File: src/rtl/fetch_unit.sv
// Instruction fetch stage: reads opcode/immediate at pc and hands them to decode via a one-entry output register.
// Latency: instruction at pc appears on ir_* one edge after it is read; a redirect costs exactly one bubble.
// Backpressure: while ir_valid && !ir_ready the output register holds and pc_en stays low (pc frozen).
module fetch_unit #(
    parameter logic [7:0] HALT_OP = 8'hFF,
    parameter int         IMM_BIT = 7
) (
    input  logic        clk,
    input  logic        rst,
    input  logic [7:0]  pc,
    output logic [7:0]  imem_addr,
    input  logic [7:0]  imem_byte0,
    input  logic [7:0]  imem_byte1,
    output logic        pc_en,
    output logic        pc_load,
    output logic        pc_imm,
    output logic [7:0]  pc_target,
    input  logic        br_taken,
    input  logic [7:0]  br_target,
    output logic        ir_valid,
    input  logic        ir_ready,
    output logic [7:0]  ir_opcode,
    output logic [7:0]  ir_imm,
    output logic [7:0]  ir_pc,
    output logic        halted,
    output logic [15:0] fetch_count
);

    typedef enum logic [1:0] {
        ST_BOOT = 2'd0,
        ST_RUN  = 2'd1,
        ST_HALT = 2'd2
    } state_t;

    state_t state;
    state_t state_nxt;
    logic   slot_free;
    logic   do_fetch;
    logic   do_flush;
    logic   is_imm;

    assign imem_addr = pc;
    assign halted    = (state == ST_HALT);
    assign slot_free = !ir_valid || ir_ready;
    assign is_imm    = imem_byte0[IMM_BIT];

    // State register; reset always lands in BOOT for one idle cycle.
    always_ff @(posedge clk) begin
        if (rst) begin
            state <= ST_BOOT;
        end else begin
            state <= state_nxt;
        end
    end

    // Next state and program-counter control; a redirect outranks both fetch and halt.
    always_comb begin
        state_nxt = state;
        do_fetch  = 1'b0;
        do_flush  = 1'b0;
        pc_en     = 1'b0;
        pc_load   = 1'b0;
        pc_imm    = 1'b0;
        pc_target = br_taken ? br_target : 8'h00;
        unique case (state)
            ST_BOOT: begin
                state_nxt = ST_RUN;
            end
            ST_RUN: begin
                if (br_taken) begin
                    pc_en     = 1'b1;
                    pc_load   = 1'b1;
                    do_flush  = 1'b1;
                end else if (slot_free) begin
                    do_fetch = 1'b1;
                    if (imem_byte0 == HALT_OP) begin
                        // Halt opcode still goes to decode, but the pc stops on it.
                        state_nxt = ST_HALT;
                    end else begin
                        pc_en  = 1'b1;
                        pc_imm = is_imm;
                    end
                end
            end
            ST_HALT: begin
                if (br_taken) begin
                    pc_en     = 1'b1;
                    pc_load   = 1'b1;
                    do_flush  = 1'b1;
                    state_nxt = ST_RUN;
                end
            end
            default: begin
                state_nxt = ST_BOOT;
            end
        endcase
        if (rst) begin
            do_fetch = 1'b0;
            do_flush = 1'b0;
            pc_en    = 1'b0;
            pc_load  = 1'b0;
            pc_imm   = 1'b0;
        end
    end

    // Decode output register: flush beats fetch, fetch beats drain.
    always_ff @(posedge clk) begin
        if (rst) begin
            ir_valid  <= 1'b0;
            ir_opcode <= 8'h00;
            ir_imm    <= 8'h00;
            ir_pc     <= 8'h00;
        end else if (do_flush) begin
            ir_valid <= 1'b0;
        end else if (do_fetch) begin
            ir_valid  <= 1'b1;
            ir_opcode <= imem_byte0;
            ir_imm    <= is_imm ? imem_byte1 : 8'h00;
            ir_pc     <= pc;
        end else if (ir_ready) begin
            ir_valid <= 1'b0;
        end
    end

    // Count handshakes with decode; a handshake coinciding with a redirect is discarded.
    always_ff @(posedge clk) begin
        if (rst) begin
            fetch_count <= 16'h0000;
        end else if (ir_valid && ir_ready && !br_taken) begin
            fetch_count <= fetch_count + 16'd1;
        end
    end

endmodule

File: config.mk
export PLATFORM = asap7
export DESIGN_NAME = fetch_unit
export DESIGN_NICKNAME = d
export VERILOG_FILES = /design/src/rtl/fetch_unit.sv
export SDC_FILE = /design/constraint.sdc
export NUM_CORES = 1
export LEC_CHECK = 0
export BUFFER_PORTS_ARGS = -buffer_cell BUFx2_ASAP7_75t_R
export CORE_ASPECT_RATIO = 0.5
export CORE_MARGIN = 1
export CORE_UTILIZATION = 51
export CORNER = BC
export CTS_BUF_LIST = BUFx8_ASAP7_75t_R
export CTS_CLUSTER_SIZE = 12
export DETAILED_ROUTE_END_ITERATION = 10
export HOLD_SLACK_MARGIN = 2.0
export PLACE_DENSITY = 0.84
export SETUP_SLACK_MARGIN = 40.0
export SYNTH_ARGS = -nofsm -noshare
export SYNTH_HDL_FRONTEND = slang
export SYNTH_SLANG_ARGS = --single-unit
File: constraint.sdc
# times in ps, capacitances in fF
create_clock -name clk -period 220 [get_ports clk]
set_input_delay 11 -clock clk [delete_from_list [all_inputs] [get_ports clk]]
set_output_delay 11 -clock clk [all_outputs]
set_load 1 [all_outputs]
[After elaboration in Yosys (flattened, before gate mapping)]
Index checks and enable logic that the tools add are counted.
Word-level totals
  register bits: 43
  bits of input ports: 36
  output and inout bits: 61
  word-level logic and storage cells: 52
Operators by class
  add/subtract/negate cells: 1
  equality and inequality tests: 7
  mux-type cells: 26
  bitwise operators: 1
  reduce and logical (&&, ||, !) cells: 11
Operators by type and width (count)
  $mux W1: 18
  $add A16 B1 Y16 const B: 1
  $mux W8: 2
  $eq A8 B8 Y1 const B: 1
  $mux W2: 4
  $ne A2 B2 Y1 const B: 4
  $pmux W2 S3: 1
  $reduce_and A4 Y1: 1
  $reduce_or A2 Y1: 2
  $eq A2 B1 Y1 const B: 1
  $eq A2 B2 Y1 const B: 1
  $logic_and A1 B1 Y1: 2
  $logic_not A1 Y1: 2
  $logic_not A2 Y1: 1
  $pmux W1 S2: 1
  $reduce_and A2 Y1: 1
  $reduce_bool A2 Y1: 1
  $logic_or A1 B1 Y1: 1
  $not A1 Y1: 1

[Logic depth before layout (Yosys ltp)]
Gate-level depths: netlist (run 1).
  depth in word-level cells: 7
  mapped depth: 6
  depth with buffers taken out: 4

[Worst setup path after synthesis (run 1)]
Ideal clock, no wire load.
  path type: register to register
  start point: register fetch_count[6]
  end point: register fetch_count[15]
  setup time: 14.4 ps
  data arrival time: 166.2 ps
  data required time: 205.6 ps
  setup slack: 39.4 ps
  cell stages (with the launch flop): 5
  path through: DFFHQNx1 > OR4x2 > OR4x1 > OR5x1 > OAI21x1
On the way
  cells in the longest elaborated chain, start to end: 1
Ends and longest elaborated chain
  from (decl): line 26  | output logic [15:0] fetch_count
  from (signal assigned): line 130  | fetch_count <= fetch_count + 16'd1;
  $add A16 B1 Y16: line 130
Every way passes these cells.
A chain may end at the register's enable or synchronous reset.

[Final worst setup path (run 1)]
  start point: register ir_valid
  end point: output pc_imm
On the way
  cells in the longest elaborated chain, start to end: 6
Ends and longest elaborated chain
  from (decl): line 20  | output logic ir_valid,
  from (signal assigned): line 109  | ir_valid <= 1'b0;
  from (signal assigned): line 114  | ir_valid <= 1'b0;
  from (signal assigned): line 116  | ir_valid <= 1'b1;
  $logic_not A1 Y1: line 44  | assign slot_free = !ir_valid || ir_ready;
  $logic_or A1 B1 Y1: line 44
  $mux W1: line 74  | end else if (slot_free) begin
  $mux W1: line 70  | if (br_taken) begin
  $mux W1: line 65  | unique case (state)
  $mux W1: line 97  | if (rst) begin
  to (decl): line 16  | output logic pc_imm,
Every way passes these cells.

==> run_results.csv, run 1 <==
group,metric,value,unit
run_status,status,"finished clean",
global_routing,grt_max_degree,27,
synth,synth_compound_area_share,21.44,%
clocking,cts.sinks,43,
synth,syn-cell-area,31.62,um2
cells_and_area,layout.nets,434,
clocking,cts_made_buffers,5,
route,m3_length,392,um
hold_path,hold_path_depth,3,
synth,yosysSeqAreaShare,39.65,%
critical_path,arrival,169,ps
global_routing,grt_pass1_wl,1206,um
critical_path,crit_buf_inv,2,
die,core,59.78,um2
critical_path,crit_fanout,2,
critical_path,cp_slowest_cell,"DFFHQNx1",
sta,whs,2.689,ps
cells_and_area,post-route-util,73.12,%
clocking,htreeDepth,2,
route,wire_per_inst,1.720,um
route,wl_m2,257,um
synth,synth_comb_area_leader,"simple AND/OR/NAND/NOR gates",
synth,yosys_most_used_dff,"DFFHQNx1",
cells_and_area,fin_cells,439,
clocking,clock_path_buffers,2,
hold_path,hold_end,"ir_pc[7]$_SDFFE_PP0P_",
sta,final-hold-violation-count,0,
sta,rsz0062_at_grt,"true",
route,route.m4.wl,46,um
synth,postSynthCellCount,264,
placement,port_buffers,96,
critical_path,r2r_cells,6,
synth,synth-warning-count,1,
hold_path,min_path_type,"input port to register",
synth,synth-simple-area-share,25.63,%
placement,dp_slack,34.26,ps
critical_path,worstPathRequired,209,ps
cells_and_area,most-common-layout-cells,"BUFx2, INVx1, DFFHQNx1, OA21x2",
synth,synth_xor_xnor_area_share,1.014,%
die,boundaryPins,97,
cells_and_area,layout-drive-gt1-share,57.64,%
clocking,cts-root-buf,"BUFx8",
route,ant_nets,0,
sta,period_share,81.74,%
critical_path,cp_cell_sequence,"OR2x2 > AND4x1 > BUFx6f > AND3x1 > BUFx2",
placement,gp_congestion,0.5511,
synth,synth_area_per_cell,0.1198,um2
die,die_h,7.568,um
sta,worstMarginPinSlew,52.29,ps
cells_and_area,final_common_cell,"BUFx2",
die,dieArea,99.41,um2
cells_and_area,syn_to_final_growth,38.22,%
critical_path,startpoint,"ir_valid$_SDFFE_PP0P_",
power_and_ir_drop,p_per_area,15300,nW/um2
global_routing,grt_pass1_vias,2855,
die,initial_core_util,52.90,%
critical_path,worstReg2RegStart,"ir_valid$_SDFFE_PP0P_",
sta,period_minus_slack,179.8,ps
critical_path,crit_family,"simple AND/OR/NAND/NOR gates",
critical_path,r2r_slack,44,ps
global_routing,grt-ovfl-total,0,
global_routing,grt_use_total,9.161,%
hold_path,hp-start,"pc[7]",
sta,worst_slack,40.18,ps
route,first_pass_iters,3,
synth,synthAdderAreaFrac,0,%
critical_path,cp-end-kind,"output pin",
critical_path,crit_type,"register to output pin",
cells_and_area,diodes,0,
power_and_ir_drop,vdd_drop_max,10220,uV
placement,place_inst,383,
route,drc,0,
sta,finalSetupViolations,0,
critical_path,crit_path_max_incr_delay,40,ps
sta,fmax,5561,MHz
critical_path,cp-start-kind,"register",
synth,ys_types,28,
route,vias,2833,
synth,ys_async_sr_fraction,0,%
route,avgViaCountPerCell,6.453,
synth,synth-seq-cells,43,
clocking,clk_latency,36,ps
die,die_width,13.14,um
route,drt-initial-drc-count,41,
critical_path,r2r-end,"fetch_count[7]$_SDFFE_PP0P_",
sta,slew_headroom,83.66,%
route,wl,755,um
sta,final_max_slew_viol_count,0,
sta,setup-tns-final,0,ps
job,cap_violations,0,
placement,post-dp-hpwl,534.5,um
power_and_ir_drop,p_leak,29.69,nW
clocking,clkTransAtPathRegs,12,ps
sta,finClkSkew,1.422,ps
synth,syn_nets,300,
clocking,tritoncts,"built",
die,row_count,20,
registers in the layout, indices dropped and copies added, names as in the netlist:
register     count
fetch_count     16
ir_imm           8
ir_opcode        8
ir_pc            8
state            2
ir_valid         1
cells by family (layout without fill, tap and decap cells):
family,count (synthesis),count (layout)
DFF,43,43
and+or+nand+nor,85,85
AOI/OAI and AO/OA,63,63
xor gates and xnor gates,2,2
buffers and inverters,71,206
timing repair:
item	4_1_cts	5_1_grt
gates resized for setup	6	0
pin swaps	2	4
cloned	0	0
hold buffers	28	4
setup buffers	11	5
endpoints found under the setup margin	18	20
endpoints found under the hold margin	27	4
how the worst max path moves through the flow:
| stage | to | slack [ps] | depth (start not counted) |
|---|---|---|---|
| 2_1_floorplan | fetch_count[15]$_SDFFE_PP0P_ | 41 | 4 |
| 3_3_place_gp | fetch_count[15]$_SDFFE_PP0P_ | 37 | 4 |
| 3_5_place_dp | fetch_count[15]$_SDFFE_PP0P_ | 34 | 4 |
| 4_1_cts | pc_en | 40 | 5 |
| 5_1_grt | pc_imm | 36 | 5 |
| 6_report | pc_imm | 40 | 5 |
synth_stat cells, types with 4 or more instances:
cell,n,area [um2]
AND2x2,20,1.750
AND3x1,18,1.575
AND4x1,6,0.6124
AO21x1,20,1.750
BUFx2,20,1.458
DFFHQNx1,43,12.54
INVx1,48,2.100
NOR2x1,5,0.4374
OA211x2,4,0.4666
OA21x2,27,2.756
OAI21x1,7,0.8165
OR2x2,6,0.5249
OR3x1,10,0.8748
OR4x2,4,0.4666
worst register-to-register path: cells and delay by family (launching register included):
family / cells / stage delay (ps)
buffers and inverters: 2 / 37
DFF: 1 / 38
and+or+nand+nor: 4 / 100
per-stage QoR:
step | power [mW] | area (um2)
after floorplan | 0.3797 | 31.62
after global placement | 0.4148 | 38.53
after detailed placement | 0.4163 | 38.53
after CTS | 0.6670 | 42.98
after global routing | 0.6830 | 43.71
final | 0.6689 | 43.71
routing by layer:
layer / track usage, % / share of wire [%]
M4: 2.536 / 6.1
M6: 0 / 0
M5: 4.518 / 7.7
M7: 0 / 0
M2: 17.56 / 34
M3: 20.07 / 52
area by class of cell:
| class | count | area, um2 |
|---|---|---|
| Clock inverter | 1 | 0.04374 |
| Fill cell | 304 | 16.07 |
| Sequential cell | 43 | 12.54 |
| Inverter | 48 | 2.129 |
| Timing Repair Buffer | 150 | 11.37 |
| Multi-Input combinational cell | 150 | 15.24 |
| Clock buffer | 7 | 1.225 |
| Tap cell | 40 | 1.166 |
report_power, final:
group	internal (mW)	switching (mW)
Sequential	0.309	0.00370
Combinational	0.0640	0.0472
Clock	0.145	0.100
Total	0.518	0.151
(Power assumes the default switching activity.)
==> inputs of run 2 (changes only) <==
- clock period: 220 -> 190 ps (I/O delays scaled with it)
==> run 2 against run 1 <==
  * Non-clock buffer count up 20
  * Sequential cell count unchanged
  * Sequential share of layout area down 1.7 points
  * Combinational power up 29%
  * Via count up 4.0%
  * Power up 14%
  * Clock-buffer cell count down 2
  * Final cell count up 4.6%
  * Wire length up 7.3%
  * Largest cell class unchanged
==> run_results.csv, run 2 (synthesis results as in run 1) <==
group,metric,value,unit
global_routing,grt_pass1_wl,1246,um
power_and_ir_drop,power_frac_seq,47.6,%
die,boundaryPins,97,
cells_and_area,largest_register_ff_count,16,
sta,period_minus_slack,178.3,ps
global_routing,grt_busiest_layer,"M3",
clocking,cts_made_buffers,5,
cells_and_area,max_flop_register,"fetch_count",
cells_and_area,layout-drive-gt1-share,61.34,%
clocking,tritoncts,"built",
sta,finalSetupViolations,0,
cells_and_area,syn_to_final_growth,47.16,%
die,die_width,13.14,um
critical_path,cp-start-kind,"register",
power_and_ir_drop,p_int,0.5685,mW
cells_and_area,most-common-layout-cells,"BUFx2, INVx1, DFFHQNx1, OA21x2, BUFx3",
cells_and_area,fin_cells,459,
power_and_ir_drop,power_switching,0.1910,mW
power_and_ir_drop,clkPwrFrac,33.6,%
run_status,status,"finished clean",
placement,place_inst,389,
route,drt-initial-drc-count,37,
sta,finClkSkew,1.804,ps
critical_path,arrival,169,ps
global_routing,grt_pass1_vias,2821,
clocking,cts.sinks,43,
power_and_ir_drop,p_per_area,16320,nW/um2
placement,port_buffers,96,
die,core,59.78,um2
clocking,clk_latency,37,ps
critical_path,crit_fanout,3,
cells_and_area,final_common_cell,"BUFx2",
route,wire_per_inst,1.765,um
clocking,cts-root-buf,"BUFx8",
route,wl,810,um
global_routing,grt_max_degree,27,
global_routing,grtUsagem4,3.512,%
sta,slew_headroom,82.94,%
global_routing,grt-ovfl-total,0,
power_and_ir_drop,vdd_drop_max,10930,uV
route,ant_nets,0,
die,initial_core_util,52.90,%
cells_and_area,regArea,12.57,um2
cells_and_area,multi_input_area,16.27,um2
clocking,clock_path_buffers,2,
cells_and_area,layout.nets,454,
global_routing,m3_usage,20.92,%
cells_and_area,diodes,0,
sta,period_share,93.86,%
power_and_ir_drop,p_leak,33.17,nW
route,drc,0,
power_and_ir_drop,comb_power_share,18.8,%
clocking,htreeDepth,2,
power_and_ir_drop,p_sw_share,25.15,%
job,cap_violations,0,
sta,rsz0062_at_grt,"true",
critical_path,worstPathRequired,181,ps
die,die_h,7.568,um
sta,setup-tns-final,0,ps
critical_path,crit_type,"register to output pin",
hold_path,min_path_type,"input port to register",
global_routing,grt_use_total,9.481,%
critical_path,cp-end-kind,"output pin",
sta,fmax,5607,MHz
die,dieArea,99.41,um2
global_routing,grt_use_m2,18.13,%
sta,worstMarginPinSlew,54.60,ps
clocking,clkTransAtPathRegs,13,ps
sta,final-hold-violation-count,0,
route,first_pass_iters,3,
placement,post-dp-hpwl,545.5,um
route,avgViaCountPerCell,6.420,
die,row_count,20,
sta,final_max_slew_viol_count,0,
route,vias,2947,
placement,gp_congestion,0.5227,
cells_and_area,fillers,257,
power_and_ir_drop,finalPower,0.7596,mW
run 2: per-layer routing:
metal  up-vias  routed length [um]
M2        1478                 264
M6           0                   0
M7           -                   0
M4          74                  74
M1        1177                   -
M5           0                  52
M3         218                 419
run 2: critical path, cell delays in order (launching register included):
cell and delay (ps):
DFFHQNx1 39, OR2x2 19, AND4x2 27, BUFx6f 13
AND3x1 19, BUFx3 14
run 2: final timing paths:
path | depth (start not counted) | end | slack [ps] | startpoint
setup / recovery | 5 | pc_imm | 12 | ir_valid$_SDFFE_PP0P_
hold / removal | 3 | fetch_count[0]$_SDFFE_PP0P_ | 7 | ir_ready
setup reg to reg | 7 | ir_imm[3]$_SDFFE_PP0P_ | 12 | ir_valid$_SDFFE_PP0P_
hold reg to reg | 2 | ir_opcode[7]$_SDFFE_PP0P_ | 45 | ir_opcode[7]$_SDFFE_PP0P_
run 2: what timing repair did:
| action | 4_1_cts | 5_1_grt |
|---|---|---|
| hold buffers | 41 | 0 |
| pin swaps | 16 | 30 |
| gates resized for setup | 8 | 19 |
| gates cloned | 0 | 1 |
| setup endpoints to repair | 39 | 42 |
| setup buffers | 12 | 8 |
| hold endpoints to repair | 27 | 0 |
run 2: layout make-up:
type | count | share of cell area (%)
Multi-Input combinational cell | 150 | 34.96
Tap cell | 40 | 2.506
Sequential cell | 43 | 27.01
Clock inverter | 3 | 0.5013
Inverter | 48 | 4.574
Timing Repair Buffer | 170 | 28.57
Clock buffer | 5 | 1.880
run 2: stage by stage:
| step | util (%) | setup WS [ps] | hold WS, ps | cell area [um2] |
|---|---|---|---|---|
| finish | 77.85 | 11.66 | 7.288 | 46.54 |
| global route | 77.85 | 8.853 | 7.496 | 46.54 |
| CTS | 74.85 | 8.625 | 4.339 | 44.75 |
| detailed placement | 65.78 | 11.10 | 25.47 | 39.32 |
| global placement | 65.78 | 13.63 | 24.87 | 39.32 |
| floorplan | - | 13.89 | 4.765 | 32.03 |
run 2: power groups by stage:
stage / combinational (mW) / sequential (mW) / clock, mW
final: 0.143 / 0.362 / 0.255
after global routing: 0.148 / 0.362 / 0.264
after CTS: 0.133 / 0.362 / 0.254
after detailed placement: 0.110 / 0.373 / 0
after global placement: 0.108 / 0.373 / 0
after floorplan: 0.0684 / 0.373 / 0
==> inputs of run 3 (changes only) <==
- GPL_TIMING_DRIVEN: unset -> 0
- HOLD_SLACK_MARGIN: 2.0 -> 5.0
==> run 3 against run 2 <==
  * Clock skew down 0.10 ps
  * First-iteration DRC count up 32%
  * Sequential share of layout area decreased by 0.98 points
  * Register-to-register slack worse by 2 ps
  * Critical path type unchanged
==> run_results.csv, run 3 (synthesis results as in run 1) <==
group,metric,value,unit
run_status,status,"finished clean",
power_and_ir_drop,finalPower,0.8046,mW
placement,gp_congestion,0.5365,
global_routing,grt_use_total,10.14,%
route,wl_m2,283,um
critical_path,cp-end-kind,"output pin",
cells_and_area,final_common_cell,"BUFx2",
sta,final-hold-violation-count,0,
clocking,cts-root-buf,"BUFx8",
cells_and_area,layout.nets,471,
critical_path,crit_fanout,2,
critical_path,r2r_cells,6,
die,dieArea,99.41,um2
cells_and_area,syn_to_final_growth,52.70,%
cells_and_area,diodes,0,
global_routing,grt_max_degree,14,
sta,period_minus_slack,184.9,ps
sta,worstMarginPinSlew,40.22,ps
clocking,clkTransAtPathRegs,13,ps
sta,finalSetupViolations,0,
hold_path,hp-start,"ir_ready",
route,ant_nets,0,
critical_path,crit_type,"register to output pin",
die,initial_core_util,52.90,%
power_and_ir_drop,power_switching,0.1869,mW
cells_and_area,max_flop_register,"fetch_count",
clocking,cts.sinks,43,
critical_path,r2r_slack,11,ps
critical_path,cp-start-kind,"register",
critical_path,r2r-end,"fetch_count[14]$_SDFFE_PP0P_",
critical_path,arrival,175,ps
die,core,59.78,um2
cells_and_area,fillers,236,
clocking,tritoncts,"built",
clocking,clk_latency,37,ps
route,wire_per_inst,1.771,um
sta,slew_headroom,87.43,%
sta,period_share,97.34,%
critical_path,worstReg2RegStart,"ir_valid$_SDFFE_PP0P_",
die,boundaryPins,97,
route,m3_length,431,um
power_and_ir_drop,p_int,0.6176,mW
route,wl,843,um
placement,post-dp-hpwl,562.2,um
power_and_ir_drop,power_frac_seq,45.1,%
sta,setup-tns-final,0,ps
route,drc,0,
route,first_pass_iters,4,
job,cap_violations,0,
sta,fmax,5407,MHz
route,route.m4.wl,76,um
die,die_h,7.568,um
clocking,cts_made_buffers,5,
hold_path,hold_path_depth,3,
sta,finClkSkew,1.700,ps
route,vias,3056,
sta,rsz0062_at_grt,"true",
hold_path,hold_end,"fetch_count[0]$_SDFFE_PP0P_",
sta,final_max_slew_viol_count,0,
power_and_ir_drop,p_sw_share,23.23,%
cells_and_area,largest_register_ff_count,16,
die,die_width,13.14,um
power_and_ir_drop,comb_power_share,18.9,%
global_routing,grt_pass1_vias,3135,
route,avgViaCountPerCell,6.420,
global_routing,grt_pass1_wl,1337,um
global_routing,grt-ovfl-total,0,
die,row_count,20,
clocking,htreeDepth,2,
power_and_ir_drop,clkPwrFrac,36.1,%
power_and_ir_drop,p_per_area,16660,nW/um2
power_and_ir_drop,vdd_drop_max,12180,uV
clocking,clock_path_buffers,2,
route,drt-initial-drc-count,49,
power_and_ir_drop,p_leak,34.95,nW
cells_and_area,layout-drive-gt1-share,63.07,%
placement,port_buffers,95,
critical_path,worstPathRequired,181,ps
hold_path,min_path_type,"input port to register",
cells_and_area,most-common-layout-cells,"BUFx2, INVx1, DFFHQNx1, OA21x2, BUFx3",
run 3: critical path, stage by stage (launching register included):
cell	delay (ps)
DFFHQNx2	43
OR2x2	18
AND4x2	30
BUFx6f	14
AND3x1	18
BUFx2	15
run 3: what timing repair did:
item                                    4_1_cts  5_1_grt
endpoints found under the setup margin       39       43
hold buffers                                 40        0
pin swaps                                    21       15
gates cloned                                  2        0
setup buffers                                24        3
resized for setup                            27        6
endpoints found under the hold margin        27        0
run 3: through the flow:
stage	hold WS (ps)	util [%]	area, um2	setup WS [ps]	std cells
floorplan	4.765	-	32.03	13.89	264
global placement	24.81	67.12	40.12	8.576	399
detailed placement	24.78	67.12	40.12	6.697	399
CTS	5.869	79.90	47.76	7.825	473
global route	7.135	80.78	48.29	2.223	476
finish	6.910	80.78	48.29	5.060	476
run 3: area by class of cell:
cell class	instances	area, um2	area share [%]
multi-input cells	150	16.04	33.21
repair buffers	164	12.93	26.78
flip-flops and latches	43	12.57	26.03
inverters	48	2.143	4.438
plain buffers	23	2.129	4.408
clock buffers	7	1.225	2.536
well taps	40	1.166	2.415
clock inverters	1	0.08748	0.1812
run 3: worst max path at each step:
stage                                      startpoint                           end  slack, ps  cells past startpoint
after floorplan           fetch_count[6]$_SDFFE_PP0P_  fetch_count[15]$_SDFFE_PP0P_         14                      4
after global placement    fetch_count[6]$_SDFFE_PP0P_  fetch_count[15]$_SDFFE_PP0P_          9                      4
after detailed placement  fetch_count[6]$_SDFFE_PP0P_  fetch_count[15]$_SDFFE_PP0P_          7                      4
after CTS                       state[1]$_SDFFE_PP0P_                         pc_en          8                      6
after global routing            state[0]$_SDFFE_PP0P_                         pc_en          2                      6
final                           ir_valid$_SDFFE_PP0P_                        pc_imm          5                      5
run 3: power groups by stage:
| stage | clock [mW] | sequential [mW] | combinational (mW) |
|---|---|---|---|
| after global placement | 0 | 0.373 | 0.114 |
| after floorplan | 0 | 0.373 | 0.0684 |
| after global routing | 0.299 | 0.363 | 0.158 |
| after CTS | 0.289 | 0.363 | 0.149 |
| final | 0.290 | 0.363 | 0.152 |
| after detailed placement | 0 | 0.373 | 0.116 |
run 3: per-layer routing:
metal	share of wire, %	track usage [%]	vias to the layer above
M2	34	19.59	1540
M7	0	0	-
M1	-	-	1211
M4	9.0	3.551	73
M3	51	22.37	232
M6	0	0	0
M5	6.0	3.751	0
